File: config.mk
export PLATFORM = ihp-sg13g2
export DESIGN_NAME = commit_ctrl
export DESIGN_NICKNAME = d
export VERILOG_FILES = /design/src/rtl/commit_ctrl.sv
export SDC_FILE = /design/constraint.sdc
export NUM_CORES = 1
export LEC_CHECK = 0
export ABC_AREA = 1
export BUFFER_PORTS_ARGS = -buffer_cell sg13g2_buf_2
export CORE_AREA = 20 20 192 195
export CTS_BUF_LIST = sg13g2_buf_16
export DETAILED_ROUTE_END_ITERATION = 7
export DIE_AREA = 0 0 212 215
export PLACE_DENSITY = 0.7
export SLEW_MARGIN = 20
export SYNTH_ARGS = -nofsm -noshare
export SYNTH_HDL_FRONTEND = slang
export SYNTH_SLANG_ARGS = --single-unit
File: constraint.sdc
create_clock -name clk_in -period 1.7 [get_ports clk_in]
set_input_delay 0.17 -clock clk_in [delete_from_list [all_inputs] [get_ports clk_in]]
set_output_delay 0.17 -clock clk_in [all_outputs]
set_load 0.01 [all_outputs]
File: src/rtl/commit_ctrl.sv
// Reorder-buffer retirement controller: sequences register write-back,
// store release and mispredict flush for the head ROB entry.
module commit_ctrl #(
  parameter int unsigned DATA_W = 32,
  parameter int unsigned ADDR_W = 32,
  parameter int unsigned ROB_W  = 4,
  parameter int unsigned REG_W  = 5,
  parameter int unsigned TYPE_W = 2
) (
  input  logic              clk_in,
  input  logic              rst_in,
  input  logic              rdy_in,
  input  logic              transmit_from_rob,
  input  logic [ROB_W-1:0]  rob_pos_from_rob,
  input  logic [REG_W-1:0]  regfile_pos_from_rob,
  input  logic [DATA_W-1:0] data_from_rob,
  input  logic [ADDR_W-1:0] jump_addr_from_rob,
  input  logic [TYPE_W-1:0] type_from_rob,
  input  logic              jump_from_rob,
  output logic              rdy_to_rob,
  output logic              we_to_regfile,
  output logic [REG_W-1:0]  waddr_to_regfile,
  output logic [DATA_W-1:0] wdata_to_regfile,
  output logic [ROB_W-1:0]  rob_pos_to_regfile,
  output logic              store_commit_to_slbuffer,
  output logic [ROB_W-1:0]  rob_pos_to_slbuffer,
  input  logic              store_done_from_slbuffer,
  output logic              flush_out,
  output logic [ADDR_W-1:0] pc_to_fetch,
  output logic [31:0]       retired_count,
  output logic [15:0]       flush_count
);

  localparam logic [1:0] ST_IDLE       = 2'd0;
  localparam logic [1:0] ST_SKIP       = 2'd1;
  localparam logic [1:0] ST_STORE_WAIT = 2'd2;
  localparam logic [1:0] ST_FLUSH      = 2'd3;

  localparam logic [TYPE_W-1:0] TY_ALU   = TYPE_W'(0);
  localparam logic [TYPE_W-1:0] TY_JUMP  = TYPE_W'(1);
  localparam logic [TYPE_W-1:0] TY_STORE = TYPE_W'(2);
  localparam logic [TYPE_W-1:0] TY_LOAD  = TYPE_W'(3);

  logic [1:0]        state_q, state_d;
  logic              rdy_q, rdy_d;
  logic              we_q, we_d;
  logic [REG_W-1:0]  waddr_q, waddr_d;
  logic [DATA_W-1:0] wdata_q, wdata_d;
  logic [ROB_W-1:0]  rf_pos_q, rf_pos_d;
  logic              st_commit_q, st_commit_d;
  logic [ROB_W-1:0]  sl_pos_q, sl_pos_d;
  logic              flush_q, flush_d;
  logic [ADDR_W-1:0] pc_q, pc_d;
  logic [31:0]       ret_cnt_q, ret_cnt_d;
  logic [15:0]       fl_cnt_q, fl_cnt_d;
  logic              reg_write_c;

  assign reg_write_c = (regfile_pos_from_rob != REG_W'(0));

  // Next-state and registered-output computation; pulses default low, data holds.
  always_comb begin
    state_d     = state_q;
    rdy_d       = 1'b0;
    we_d        = 1'b0;
    waddr_d     = waddr_q;
    wdata_d     = wdata_q;
    rf_pos_d    = rf_pos_q;
    st_commit_d = 1'b0;
    sl_pos_d    = sl_pos_q;
    flush_d     = 1'b0;
    pc_d        = pc_q;
    ret_cnt_d   = ret_cnt_q;
    fl_cnt_d    = fl_cnt_q;
    if (rdy_in) begin
      case (state_q)
        ST_IDLE: begin
          if (transmit_from_rob) begin
            if (type_from_rob == TY_STORE) begin
              st_commit_d = 1'b1;
              sl_pos_d    = rob_pos_from_rob;
              state_d     = ST_STORE_WAIT;
            end else begin
              // ALU, LOAD and JUMP (link value) all write back
              if (reg_write_c) begin
                we_d     = 1'b1;
                waddr_d  = regfile_pos_from_rob;
                wdata_d  = data_from_rob;
                rf_pos_d = rob_pos_from_rob;
              end
              rdy_d     = 1'b1;
              ret_cnt_d = ret_cnt_q + 32'd1;
              state_d   = ST_SKIP;
              if ((type_from_rob == TY_JUMP) && jump_from_rob) begin
                flush_d  = 1'b1;
                pc_d     = jump_addr_from_rob;
                fl_cnt_d = fl_cnt_q + 16'd1;
                state_d  = ST_FLUSH;
              end
            end
          end
        end
        ST_STORE_WAIT: begin
          if (store_done_from_slbuffer) begin
            rdy_d     = 1'b1;
            ret_cnt_d = ret_cnt_q + 32'd1;
            state_d   = ST_SKIP;
          end
        end
        ST_SKIP:  state_d = ST_IDLE;
        ST_FLUSH: state_d = ST_IDLE;
        default:  state_d = ST_IDLE;
      endcase
    end
  end

  // State and output registers with synchronous reset.
  always_ff @(posedge clk_in) begin
    if (rst_in) begin
      state_q     <= ST_IDLE;
      rdy_q       <= 1'b0;
      we_q        <= 1'b0;
      waddr_q     <= '0;
      wdata_q     <= '0;
      rf_pos_q    <= '0;
      st_commit_q <= 1'b0;
      sl_pos_q    <= '0;
      flush_q     <= 1'b0;
      pc_q        <= '0;
      ret_cnt_q   <= '0;
      fl_cnt_q    <= '0;
    end else begin
      state_q     <= state_d;
      rdy_q       <= rdy_d;
      we_q        <= we_d;
      waddr_q     <= waddr_d;
      wdata_q     <= wdata_d;
      rf_pos_q    <= rf_pos_d;
      st_commit_q <= st_commit_d;
      sl_pos_q    <= sl_pos_d;
      flush_q     <= flush_d;
      pc_q        <= pc_d;
      ret_cnt_q   <= ret_cnt_d;
      fl_cnt_q    <= fl_cnt_d;
    end
  end

  assign rdy_to_rob               = rdy_q;
  assign we_to_regfile            = we_q;
  assign waddr_to_regfile         = waddr_q;
  assign wdata_to_regfile         = wdata_q;
  assign rob_pos_to_regfile       = rf_pos_q;
  assign store_commit_to_slbuffer = st_commit_q;
  assign rob_pos_to_slbuffer      = sl_pos_q;
  assign flush_out                = flush_q;
  assign pc_to_fetch              = pc_q;
  assign retired_count            = ret_cnt_q;
  assign flush_count              = fl_cnt_q;

  // The TY_ALU / TY_LOAD codes share the write-back path above.
  logic unused_types_c;
  assign unused_types_c = (TY_ALU == TY_LOAD);

endmodule
Word-level counts from Yosys, hierarchy flattened. Index checks and enable logic that the tools add are counted.

Add/subtract/negate cells: 2. Multiply operators: 0. Divide/modulo/power cells: 0. Order comparisons: 0. Equal/unequal tests: 8. Shift operators: 0. Multiplexer cells: 16. Bitwise logic cells: 4. Reduce and logical (&&, ||, !) cells: 13.

Operators with widths (count): 32-bit 2-to-1 mux (3); 32-bit one-hot mux with 2 select lines (1); 32-bit by 1-bit adder with 32-bit output (second input constant) (1); 16-bit by 1-bit adder with 16-bit output (second input constant) (1); 5-bit AND reduction (3); 2-bit 2-to-1 mux (4); 2-bit == test (second input constant) (3); 1-bit 2-to-1 mux (6); 2-bit inequality test (second input constant) (3); 2-bit one-hot mux with 3 select lines (1); 5-bit nonzero test (1); 5-bit OR reduction (1); 2-bit by 1-bit == test with 1-bit output (second input constant) (2); 1-bit NOT (4); 4-bit AND reduction (1); 2-bit OR reduction (2); 4-bit OR reduction (1); 3-bit AND reduction (1); 2-bit zero test (1); 1-bit one-hot mux with 2 select lines (1); 2-bit nonzero test (1); 1-bit logical AND (1).

Register bits: 131. Latch bits: 0. Memory bits (writable): 0. ROM bits: 0. Bits of input ports: 81. Output and inout port bits: 129. Memories: 0.

Longest topological paths before layout. Gate-level depths: netlist (run 1).

Depth in word-level cells: 6. Depth in mapped cells: 21. Mapped depth without buffers: 21.

Least setup slack after synthesis (run 1). OpenSTA, ideal clock, no wires.

Path type: flip-flop to flip-flop. From: register state_q[0]. To: register ret_cnt_q[30] (netlist: retired_count[30]). Setup time: 118 ps. Arrival time: 1756 ps. Data required time: 1582 ps. Setup slack: -174 ps. Cell stages (with the launch flop): 16. Buffers on the path: 0. Clock period less this slack: 1874 ps. Cells stage by stage: dfrbpq_1 > inv_2 > nand2_2 > nor3_2 > nand2_2 > nand2_2 > nand4_1 > nor3_2 > nand4_1 > nor3_2 > nand4_1 > nor3_2 > nand3_1 > nand2b_1 > nand2_2 > nor2_2.

Word-level cells in the longest chain between the ends: 3. Elaborated cells between the ends (all ways): 8. Those cells by class: eq/ne: 4; mux: 1; reduce/logical: 3.

Ends and longest elaborated chain: start: declaration (line 44) `logic [1:0] state_q, state_d;`; start signal: assignment (line 132) `state_q <= state_d;`; 2-bit == test or 2-bit zero test (tied branches) (line 75) `case (state_q)`; 2-bit inequality test (no line) or 2-bit nonzero test (tied branches); 5-bit AND reduction (no line); end signal: assignment (line 142) `ret_cnt_q <= ret_cnt_d;`; end: declaration (line 54) `logic [31:0] ret_cnt_q, ret_cnt_d;`.

Parallel ways exist; a longest one is shown, timed or not. A chain may end at the register's enable or synchronous reset.

Worst setup path in the final report (run 1).
From: register state_q[0]. To: register ret_cnt_q[29] (netlist: retired_count[29]).

Same word-level chain as after synthesis.

==> flow_metrics.py, run 1 <==
metrics = {
    "cts": {
        "cts_made_buffers": 49,
        "cts_max_path_buffers": 3,
        "clock_latency_ps": 290,
        "ctsRootBufferMaster": "buf_16",
        "htree_levels": 5,
        "cts_hold_buf": 0,
        "clk_pin_slew_worst_paths_ps": 20,
        "cts_sinks": 131,
        "cts_tree": "done",
    },
    "floorplan": {
        "dieArea_um2": 45600,
        "initial_utilization": 0.356,
        "core-area_um2": 29200,
        "die_y_um": 215,
        "num_tap_cells": 0,
        "io_pins": 210,
        "fp.dieW_um": 212,
        "rows": 45,
    },
    "drt": {
        "vias": 5489,
        "via_per_inst": 4.83,
        "drt-total-wl_um": 25900,
        "drt_iter0_markers": 225,
        "wl_per_cell_um": 22.8,
        "drc": 0,
        "ant_nets": 0,
        "dr.pass1.iters": 4,
    },
    "setup_path": {
        "reg2reg_to": "retired_count[29]",
        "cp-start-kind": "flip-flop",
        "cp_max_fo": 4,
        "worstPathArrival_ps": 1990,
        "crit_type": "reg2reg",
        "rrSetupSlack_ps": -130,
        "required_ps": 1860,
        "reg2reg_from": "state_q[0]",
        "end_kind": "flip-flop",
        "reg2regPathDepth": 17,
        "crit_start": "state_q[0]",
    },
    "layout": {
        "syn2layout_area_growth_pct": 59.4,
        "nets": 1215,
        "drive_above_1_share": 0.302,
        "num_antenna_cells": 0,
    },
    "place": {
        "pre_cts_slack_ps": -139,
        "gp_congestion": 0.558,
        "port-buffer-count": 209,
        "hpwl_um": 19600,
    },
    "status": {
        "outcome": "finished with violations",
        "failed_checks": "fanout limit, setup timing",
    },
    "sta": {
        "fin_skew_ps": 12.0,
        "slew_violations": 0,
        "max_freq_ghz": 0.548,
        "setup_violations": 16,
        "finalHoldViolations": 0,
        "relSlewSlack": 0.914,
        "tightest_slew_ps": 217,
        "finalCriticalPeriod_ps": 1830,
        "timing.final.crit_share": 1.07,
        "rsz0062_at_grt": "true",
        "setup_slack_ps": -126,
        "drv_fanout": 1,
    },
    "worst_hold_path": {
        "min_from": "rst_in",
        "hold_end": "flush_count[13]",
        "min_path_type": "in2reg",
        "hold_path_depth": 2,
    },
    "synthesis": {
        "synth.distinct_cells": 26,
        "syn_avg_cell_area_um2": 16.5,
        "synth_area_um2": 10400,
        "synthFlopType": "dfrbpq_1",
        "yosys_warnings": 1,
        "ys_seq_area_frac": 0.616,
        "syn_inst": 632,
        "synth-seq-cells": 131,
    },
    "power": {
        "report.power.total_mw": 10.3,
        "p_leak_nw": 909,
        "peakVddDrop_uv": 7560,
        "powerDensity_nw_per_um2": 618,
    },
    "grt": {
        "grt-ovfl-total": 0,
        "grt_pass1_vias": 5705,
        "grt_pass1_wl_um": 38800,
        "antenna_found_initial": 0,
        "grt_use_total": 0.0755,
        "grt_max_degree": 17,
    },
    "job": {
        "maxCapViolCount": 0,
    },
}
## worst max-delay path, cell delays in order (launching register included)
cell      delay, ps
dfrbpq_2        180
inv_2            30
nand2_2          40
nor3_2           90
nand2_2          80
nand2_2          50
nand4_1         140
nor3_2          120
nand4_1         100
buf_2           110
nor3_2           90
nand4_1         150
nor3_2          150
buf_1           120
nand2_2          60
inv_1            60
a21oi_1          70
nor2_1           50
## cells by family (layout without fill, tap and decap cells)
logic type,after synthesis,count (layout),share of synthesized area
buffers and inverters,151,525,0.0845
other,1,131,0.000697
and+or+nand+nor,184,184,0.153
AOI/OAI and AO/OA,164,164,0.144
xor gates and xnor gates,1,1,0.00139
DFF,131,131,0.616
## Yosys cell counts (2+ instances only)
library cell  instances  share of area
nand4_1               9         0.0094
a21oi_1              84          0.073
nand2_1              36          0.025
nor2b_1               6         0.0052
dfrbpq_1            131           0.62
and3_1                2         0.0024
and2_1                2         0.0017
nand2_2               5         0.0052
nand3_1               4         0.0035
nor3_2                4         0.0063
buf_1                29          0.020
nor3_1               48          0.042
o21ai_1              78          0.068
nor2_1               57          0.040
inv_1               120          0.063
nor2b_2               7         0.0085
## timing repair
item	4_1_cts	5_1_grt
setup buffers	49	13
pin swaps	4	6
setup endpoints to repair	14	37
resized for setup	20	39
cloned	0	0
## flip-flops by register name (all words and copies together) (netlist names)
name                      flops
store_commit_to_slbuffer      1
flush_out                     1
flush_count                  16
rob_pos_to_regfile            4
state_q                       2
retired_count                32
rdy_to_rob                    1
pc_to_fetch                  32
waddr_to_regfile              5
rob_pos_to_slbuffer           4
wdata_to_regfile             32
we_to_regfile                 1
## worst max-delay path by stage
stage,to,slack (ps)
finish,retired_count[29],-130
global route,retired_count[30],-320
CTS,retired_count[29],-110
detailed placement,retired_count[21],-140
global placement,flush_count[15],-50
floorplan,retired_count[30],-170
## power by group
part	internal [mW]	total [mW]	switching, mW
logic	0.149	0.369	0.220
registers	4.30	4.33	0.0277
clock network	4.17	5.57	1.39
## cell usage in the layout (no fill, tap or decap)
cell type and instances:
a21oi_1 83, nand3b_1 1, dfrbpq_2 6, a21o_1 1
o21ai_1 78, nand4_1 9, dfrbpq_1 125, inv_4 1
buf_1 131, nor3_1 37, nor2_1 49, nor2b_2 8
buf_2 216, xnor2_1 1, buf_16 49, inv_2 11
nor2b_1 5, nand2_1 19, a21oi_2 1, nor4_2 1
inv_1 113, nand3_1 4, and3_1 2, a221oi_1 1
and2_1 2, nand2b_1 1, nand2_2 22, buf_8 3
nor2_2 9, tiehi 131, nor3_2 15, buf_4 1
## routing by layer
| layer | wire length (um) | track usage | share of wire | up-vias |
|---|---|---|---|---|
| Metal2 | 14200 | 0.189 | 0.55 | 2403 |
| Metal5 | 0 | 0 | 0 | - |
| Metal4 | 350 | 0 | 0.014 | 0 |
| Metal1 | - | - | - | 3018 |
| Metal3 | 11400 | 0.121 | 0.44 | 68 |
## cell type report
cell class | instances | area (um^2)
Multi-Input combinational cell | 349 | 3300
Inverter | 121 | 684
Timing Repair Buffer | 351 | 3000
Sequential cell | 131 | 6430
Clock buffer | 49 | 2220
Fill cell | 1604 | 12600
Tie cell | 131 | 951
Clock inverter | 4 | 21.8
## through the flow
| stage | instances | instance area (um^2) | hold WS, ps | utilization | setup TNS (ps) |
|---|---|---|---|---|---|
| detailed placement | 1036 | 13800 | 278 | 0.471 | -1410 |
| floorplan | 762 | 11400 | 260 | - | -740 |
| CTS | 1137 | 16400 | 61.0 | 0.562 | -822 |
| global placement | 1036 | 13800 | 274 | 0.471 | -212 |
| finish | 1136 | 16600 | 88.0 | 0.568 | -1010 |
| global route | 1136 | 16600 | 42.8 | 0.568 | -4950 |
(Power assumes the default switching activity.)
==> run 2, diff against run 1 <==
--- a/config.mk
+++ b/config.mk
@@ -6,9 +6,10 @@
 export NUM_CORES = 1
 export LEC_CHECK = 0
 export ABC_AREA = 1
+export ABC_CLOCK_PERIOD_IN_PS = 1700
 export BUFFER_PORTS_ARGS = -buffer_cell sg13g2_buf_2
 export CORE_AREA = 20 20 192 195
-export CTS_BUF_LIST = sg13g2_buf_16
+export CTS_BUF_LIST = sg13g2_buf_4 sg13g2_buf_8 sg13g2_buf_16
 export DETAILED_ROUTE_END_ITERATION = 7
 export DIE_AREA = 0 0 212 215
 export PLACE_DENSITY = 0.7
==> flow_metrics.py, run 2 (synthesis gave the netlist of run 1 again) <==
metrics = {
    "setup_path": {
        "worstPathArrival_ps": 2170,
        "cp_slowest_cell": "dfrbpq_2",
        "required_ps": 1950,
        "rrSetupSlack_ps": -220,
        "end_kind": "flip-flop",
        "cp_max_fo": 4,
        "critPathMaxStageDelay_ps": 190,
        "cp-start-kind": "flip-flop",
        "crit_type": "reg2reg",
        "cp_top_family": "simple AND/OR/NAND/NOR gates",
        "worst-path-buf-inv": 2,
        "worstPathCellList": "inv_2 > nand2_2 > nor3_2 > nand2_2 > nand2_2 > nand4_1 > nor3_2 > nand4_1 > buf_2 > nor3_2 > nand4_1 > nor3_2 > nand3_1 > nand2b_1 > nand2_2 > nor2_2",
    },
    "layout": {
        "final_util": 0.569,
        "final_cell_mix": "225 x buf_2, 131 x tiehi, 125 x dfrbpq_1, 111 x inv_1, 107 x buf_1",
        "final_cell_area_um2": 16600,
        "syn2layout_area_growth_pct": 59.8,
        "num_antenna_cells": 0,
        "regArea_um2": 6430,
        "nets": 1247,
        "fill_cells": 1596,
        "layout_commonest_cell": "buf_2",
        "fin_cells": 1168,
        "multi_input_area_um2": 3360,
        "drive_above_1_share": 0.313,
    },
    "sta": {
        "tightest_slew_ps": 229,
        "drv_fanout": 1,
        "max_freq_ghz": 0.521,
        "setup_violations": 17,
        "slew_violations": 0,
        "timing.final.crit_share": 1.13,
        "setup_slack_ps": -219,
        "relSlewSlack": 0.909,
        "finalHoldViolations": 0,
        "rsz0062_at_grt": "true",
        "finalCriticalPeriod_ps": 1920,
        "fin_skew_ps": 5.05,
    },
    "power": {
        "powerDensity_nw_per_um2": 524,
        "peakVddDrop_uv": 8120,
        "p_leak_nw": 906,
        "report.power.total_mw": 8.71,
    },
    "place": {
        "port-buffer-count": 209,
        "pre_cts_slack_ps": -139,
        "hpwl_um": 19600,
        "dpl.cell_count": 1036,
        "placed_cell_area_um2": 13800,
        "gp_congestion": 0.558,
    },
    "drt": {
        "vias": 5791,
        "dr.pass1.iters": 4,
        "drt_iter0_markers": 241,
        "metal4_length_um": 509,
        "wl_metal2_um": 15100,
        "wl_per_cell_um": 23.3,
        "drc": 0,
        "wl_metal3_um": 11600,
        "ant_nets": 0,
        "drt-total-wl_um": 27300,
        "via_per_inst": 4.96,
    },
    "grt": {
        "grt-ovfl-total": 0,
        "grt_max_degree": 17,
        "grt_pass1_vias": 5940,
        "grt_pass1_wl_um": 40600,
        "antenna_found_initial": 0,
        "grt_use_total": 0.0786,
    },
    "floorplan": {
        "die_y_um": 215,
        "dieArea_um2": 45600,
        "core-area_um2": 29200,
        "io_pins": 210,
        "fp.dieW_um": 212,
        "rows": 45,
        "num_tap_cells": 0,
        "initial_utilization": 0.356,
    },
    "cts": {
        "clock_latency_ps": 370,
        "cts_sinks": 131,
        "clk_pin_slew_worst_paths_ps": 20,
        "cts_made_buffers": 49,
        "cts_max_path_buffers": 3,
        "cts_tree": "done",
        "htree_levels": 5,
        "ctsRootBufferMaster": "buf_8",
    },
    "status": {
        "outcome": "finished with violations",
        "failed_checks": "fanout limit, setup timing",
    },
    "worst_hold_path": {
        "min_path_type": "in2reg",
    },
    "job": {
        "maxCapViolCount": 0,
    },
}
## run 2: cell type report
cell class,instances,share of cell area
sequential,131,0.386
timing repair buffer,383,0.221
multi-input combinational,349,0.202
clock buffer,49,0.0904
clock inverter,4,0.00131
tie,131,0.0571
inverter,121,0.0415
## run 2: timing repair
item                                   4_1_cts  5_1_grt
setup buffers                               48       15
cloned                                       0        0
resized for setup                           20       64
pin swaps                                    4       15
hold buffers                                38        8
setup endpoints to repair                   15       37
endpoints found under the hold margin       40        8
## run 2: through the flow
step / TNS, ps / hold WS (ps)
finish: -1990 / 16.7
global route: -5180 / 1.59
CTS: -842 / 0.600
detailed placement: -1410 / 278
global placement: -212 / 274
floorplan: -740 / 260
## run 2: worst paths after layout
path / cells past startpoint / to / from
max: 16 / retired_count[30] / state_q[0]
min: 3 / rob_pos_to_regfile[2] / rob_pos_from_rob[2]
max reg2reg: 16 / retired_count[30] / state_q[0]
min reg2reg: 2 / pc_to_fetch[14] / pc_to_fetch[14]
## run 2: worst min-delay path, cell delays in order
cell and delay [ps]:
buf_2 60, o21ai_1 80, a21oi_1 30
## run 2: report_power, final
part | switching [mW] | internal [mW]
logic | 0.237 | 0.206
registers | 0.0293 | 4.29
clock network | 1.15 | 2.79
total | 1.42 | 7.29
## run 2: metal layers
metal,GRT usage,vias to the layer above,share of wire
Metal4,0.000891,0,0.019
Metal2,0.204,2626,0.56
Metal1,-,3081,-
Metal5,0,-,0
Metal3,0.120,84,0.43
==> run 3, diff against run 2 <==
--- a/config.mk
+++ b/config.mk
@@ -6,13 +6,13 @@
 export NUM_CORES = 1
 export LEC_CHECK = 0
 export ABC_AREA = 1
-export ABC_CLOCK_PERIOD_IN_PS = 1700
+export ABC_CLOCK_PERIOD_IN_PS = 1900
 export BUFFER_PORTS_ARGS = -buffer_cell sg13g2_buf_2
 export CORE_AREA = 20 20 192 195
 export CTS_BUF_LIST = sg13g2_buf_4 sg13g2_buf_8 sg13g2_buf_16
 export DETAILED_ROUTE_END_ITERATION = 7
 export DIE_AREA = 0 0 212 215
-export PLACE_DENSITY = 0.7
+export PLACE_DENSITY = 0.68
 export SLEW_MARGIN = 20
 export SYNTH_ARGS = -nofsm -noshare
 export SYNTH_HDL_FRONTEND = slang
==> constraint.sdc (replaced) <==
create_clock -name clk_in -period 1.9 [get_ports clk_in]
set_input_delay 0.19 -clock clk_in [delete_from_list [all_inputs] [get_ports clk_in]]
set_output_delay 0.19 -clock clk_in [all_outputs]
set_load 0.01 [all_outputs]
==> flow_metrics.py, run 3 (synthesis gave the netlist of run 1 again) <==
metrics = {
    "grt": {
        "grt_max_degree": 17,
        "grt_pass1_wl_um": 36700,
        "grt_use_total": 0.0716,
        "grt-ovfl-total": 0,
        "antenna_found_initial": 0,
        "grt_pass1_vias": 5408,
    },
    "floorplan": {
        "die_y_um": 215,
        "dieArea_um2": 45600,
        "initial_utilization": 0.356,
        "fp.dieW_um": 212,
        "core-area_um2": 29200,
        "io_pins": 210,
        "rows": 45,
        "num_tap_cells": 0,
    },
    "sta": {
        "fin_skew_ps": 7.10,
        "setup_slack_ps": 28.1,
        "finalCriticalPeriod_ps": 1870,
        "finalHoldViolations": 0,
        "max_freq_ghz": 0.534,
        "setup_violations": 0,
        "slew_violations": 0,
        "tightest_slew_ps": 330,
        "timing.final.crit_share": 0.985,
        "fin_setup_tns_ps": 0,
        "rsz0062_at_grt": "true",
        "drv_fanout": 1,
        "relSlewSlack": 0.868,
    },
    "place": {
        "gp_congestion": 0.564,
        "hpwl_um": 19600,
        "pre_cts_slack_ps": -30.5,
        "port-buffer-count": 209,
    },
    "status": {
        "failed_checks": "fanout limit",
        "outcome": "finished with violations",
    },
    "layout": {
        "num_antenna_cells": 0,
        "nets": 1149,
        "drive_above_1_share": 0.283,
        "layout_commonest_cell": "buf_2",
        "final_cell_mix": "212 x buf_2, 131 x tiehi, 130 x dfrbpq_1, 118 x inv_1, 81 x a21oi_1",
        "syn2layout_area_growth_pct": 46.4,
        "fill_cells": 1692,
    },
    "power": {
        "p_leak_nw": 966,
        "peakVddDrop_uv": 9810,
        "powerDensity_nw_per_um2": 505,
    },
    "drt": {
        "via_per_inst": 4.94,
        "drc": 0,
        "wl_per_cell_um": 23.0,
        "dr.pass1.iters": 4,
        "drt_iter0_markers": 182,
        "vias": 5278,
        "ant_nets": 0,
        "drt-total-wl_um": 24600,
    },
    "cts": {
        "cts_max_path_buffers": 3,
        "clk_pin_slew_worst_paths_ps": 20,
        "clock_latency_ps": 370,
        "ctsRootBufferMaster": "buf_8",
        "cts_tree": "done",
        "cts_sinks": 131,
        "cts_made_buffers": 49,
        "htree_levels": 5,
    },
    "setup_path": {
        "critPathMaxStageDelay_ps": 190,
        "worstPathCellList": "inv_2 > nand2_2 > nor3_2 > nand2_2 > nand2_2 > nand4_1 > nor3_2 > nand4_1 > nor3_2 > nand4_1 > buf_4 > buf_1 > inv_2 > nand2_2 > inv_2 > nand2_2 > inv_2 > nor2_1 > nor3_1",
        "cp_slowest_cell": "dfrbpq_2",
        "required_ps": 2120,
        "rrSetupSlack_ps": 30,
        "cp-start-kind": "flip-flop",
        "worstPathArrival_ps": 2090,
        "end_kind": "flip-flop",
        "crit_top_cell": "nand2_2",
        "cp_max_fo": 3,
        "crit_type": "reg2reg",
    },
    "job": {
        "maxCapViolCount": 0,
    },
    "worst_hold_path": {
        "min_path_type": "in2reg",
    },
}
==> run 3: cell count changes in the layout (fill, tap and decap cells not counted), moves of 12 or more <==
cell,delta
buf_1,-39
nor2_1,+12
nor2_2,-12
dlygate4sd3_1,-43
nor3_1,+16
buf_2,-13
nor3_2,-16
==> run 3: what timing repair did <==
item | 4_1_cts | 5_1_grt
hold buffers | 1 | 2
resized for setup | 0 | 22
endpoints found under the setup margin | 0 | 18
setup buffers | 0 | 11
hold endpoints to repair | 1 | 2
==> run 3: layout make-up <==
class | instances | area, um^2 | share of cell area
Clock inverter | 3 | 16.3 | 0.00107
Inverter | 121 | 670 | 0.0439
Multi-Input combinational cell | 349 | 3170 | 0.208
Sequential cell | 131 | 6420 | 0.421
Tie cell | 131 | 951 | 0.0624
Clock buffer | 49 | 1500 | 0.0987
Timing Repair Buffer | 285 | 2500 | 0.164
==> run 3: power breakdown <==
group,internal [mW],switching (mW),total [mW]
combinational,0.133,0.195,0.328
clock,2.50,0.997,3.49
sequential,3.84,0.0248,3.87
==> run 3: critical path, delay by kind of cell (launching register included) <==
family,cells,cell delay [ps]
AND/OR/NAND/NOR,13,1210
flip-flops,1,190
buffers and inverters,6,340
==> run 3: layer usage <==
layer,up-vias,wire length [um],GRT usage
Metal5,-,10,0
Metal4,3,594,0.00376
Metal3,76,10900,0.114
Metal2,2304,13000,0.176
Metal1,2895,-,-
==> run 3: worst paths after layout <==
kind / start / end / cells past startpoint
setup / recovery: state_q[0] / retired_count[24] / 19
hold / removal: data_from_rob[10] / wdata_to_regfile[10] / 3
setup reg to reg: state_q[0] / retired_count[24] / 19
hold reg to reg: pc_to_fetch[11] / pc_to_fetch[11] / 2
==> run 3: per-stage QoR <==
stage | hold WS [ps] | power [mW] | instance area (um^2) | utilization | instances
2_1_floorplan | 279 | 4.04 | 11400 | - | 762
3_3_place_gp | 274 | 4.21 | 13500 | 0.462 | 1003
3_5_place_dp | 278 | 4.21 | 13500 | 0.462 | 1003
4_1_cts | 1.93 | 7.74 | 15000 | 0.514 | 1056
5_1_grt | 4.62 | 7.93 | 15200 | 0.521 | 1069
6_report | 30.0 | 7.69 | 15200 | 0.521 | 1069
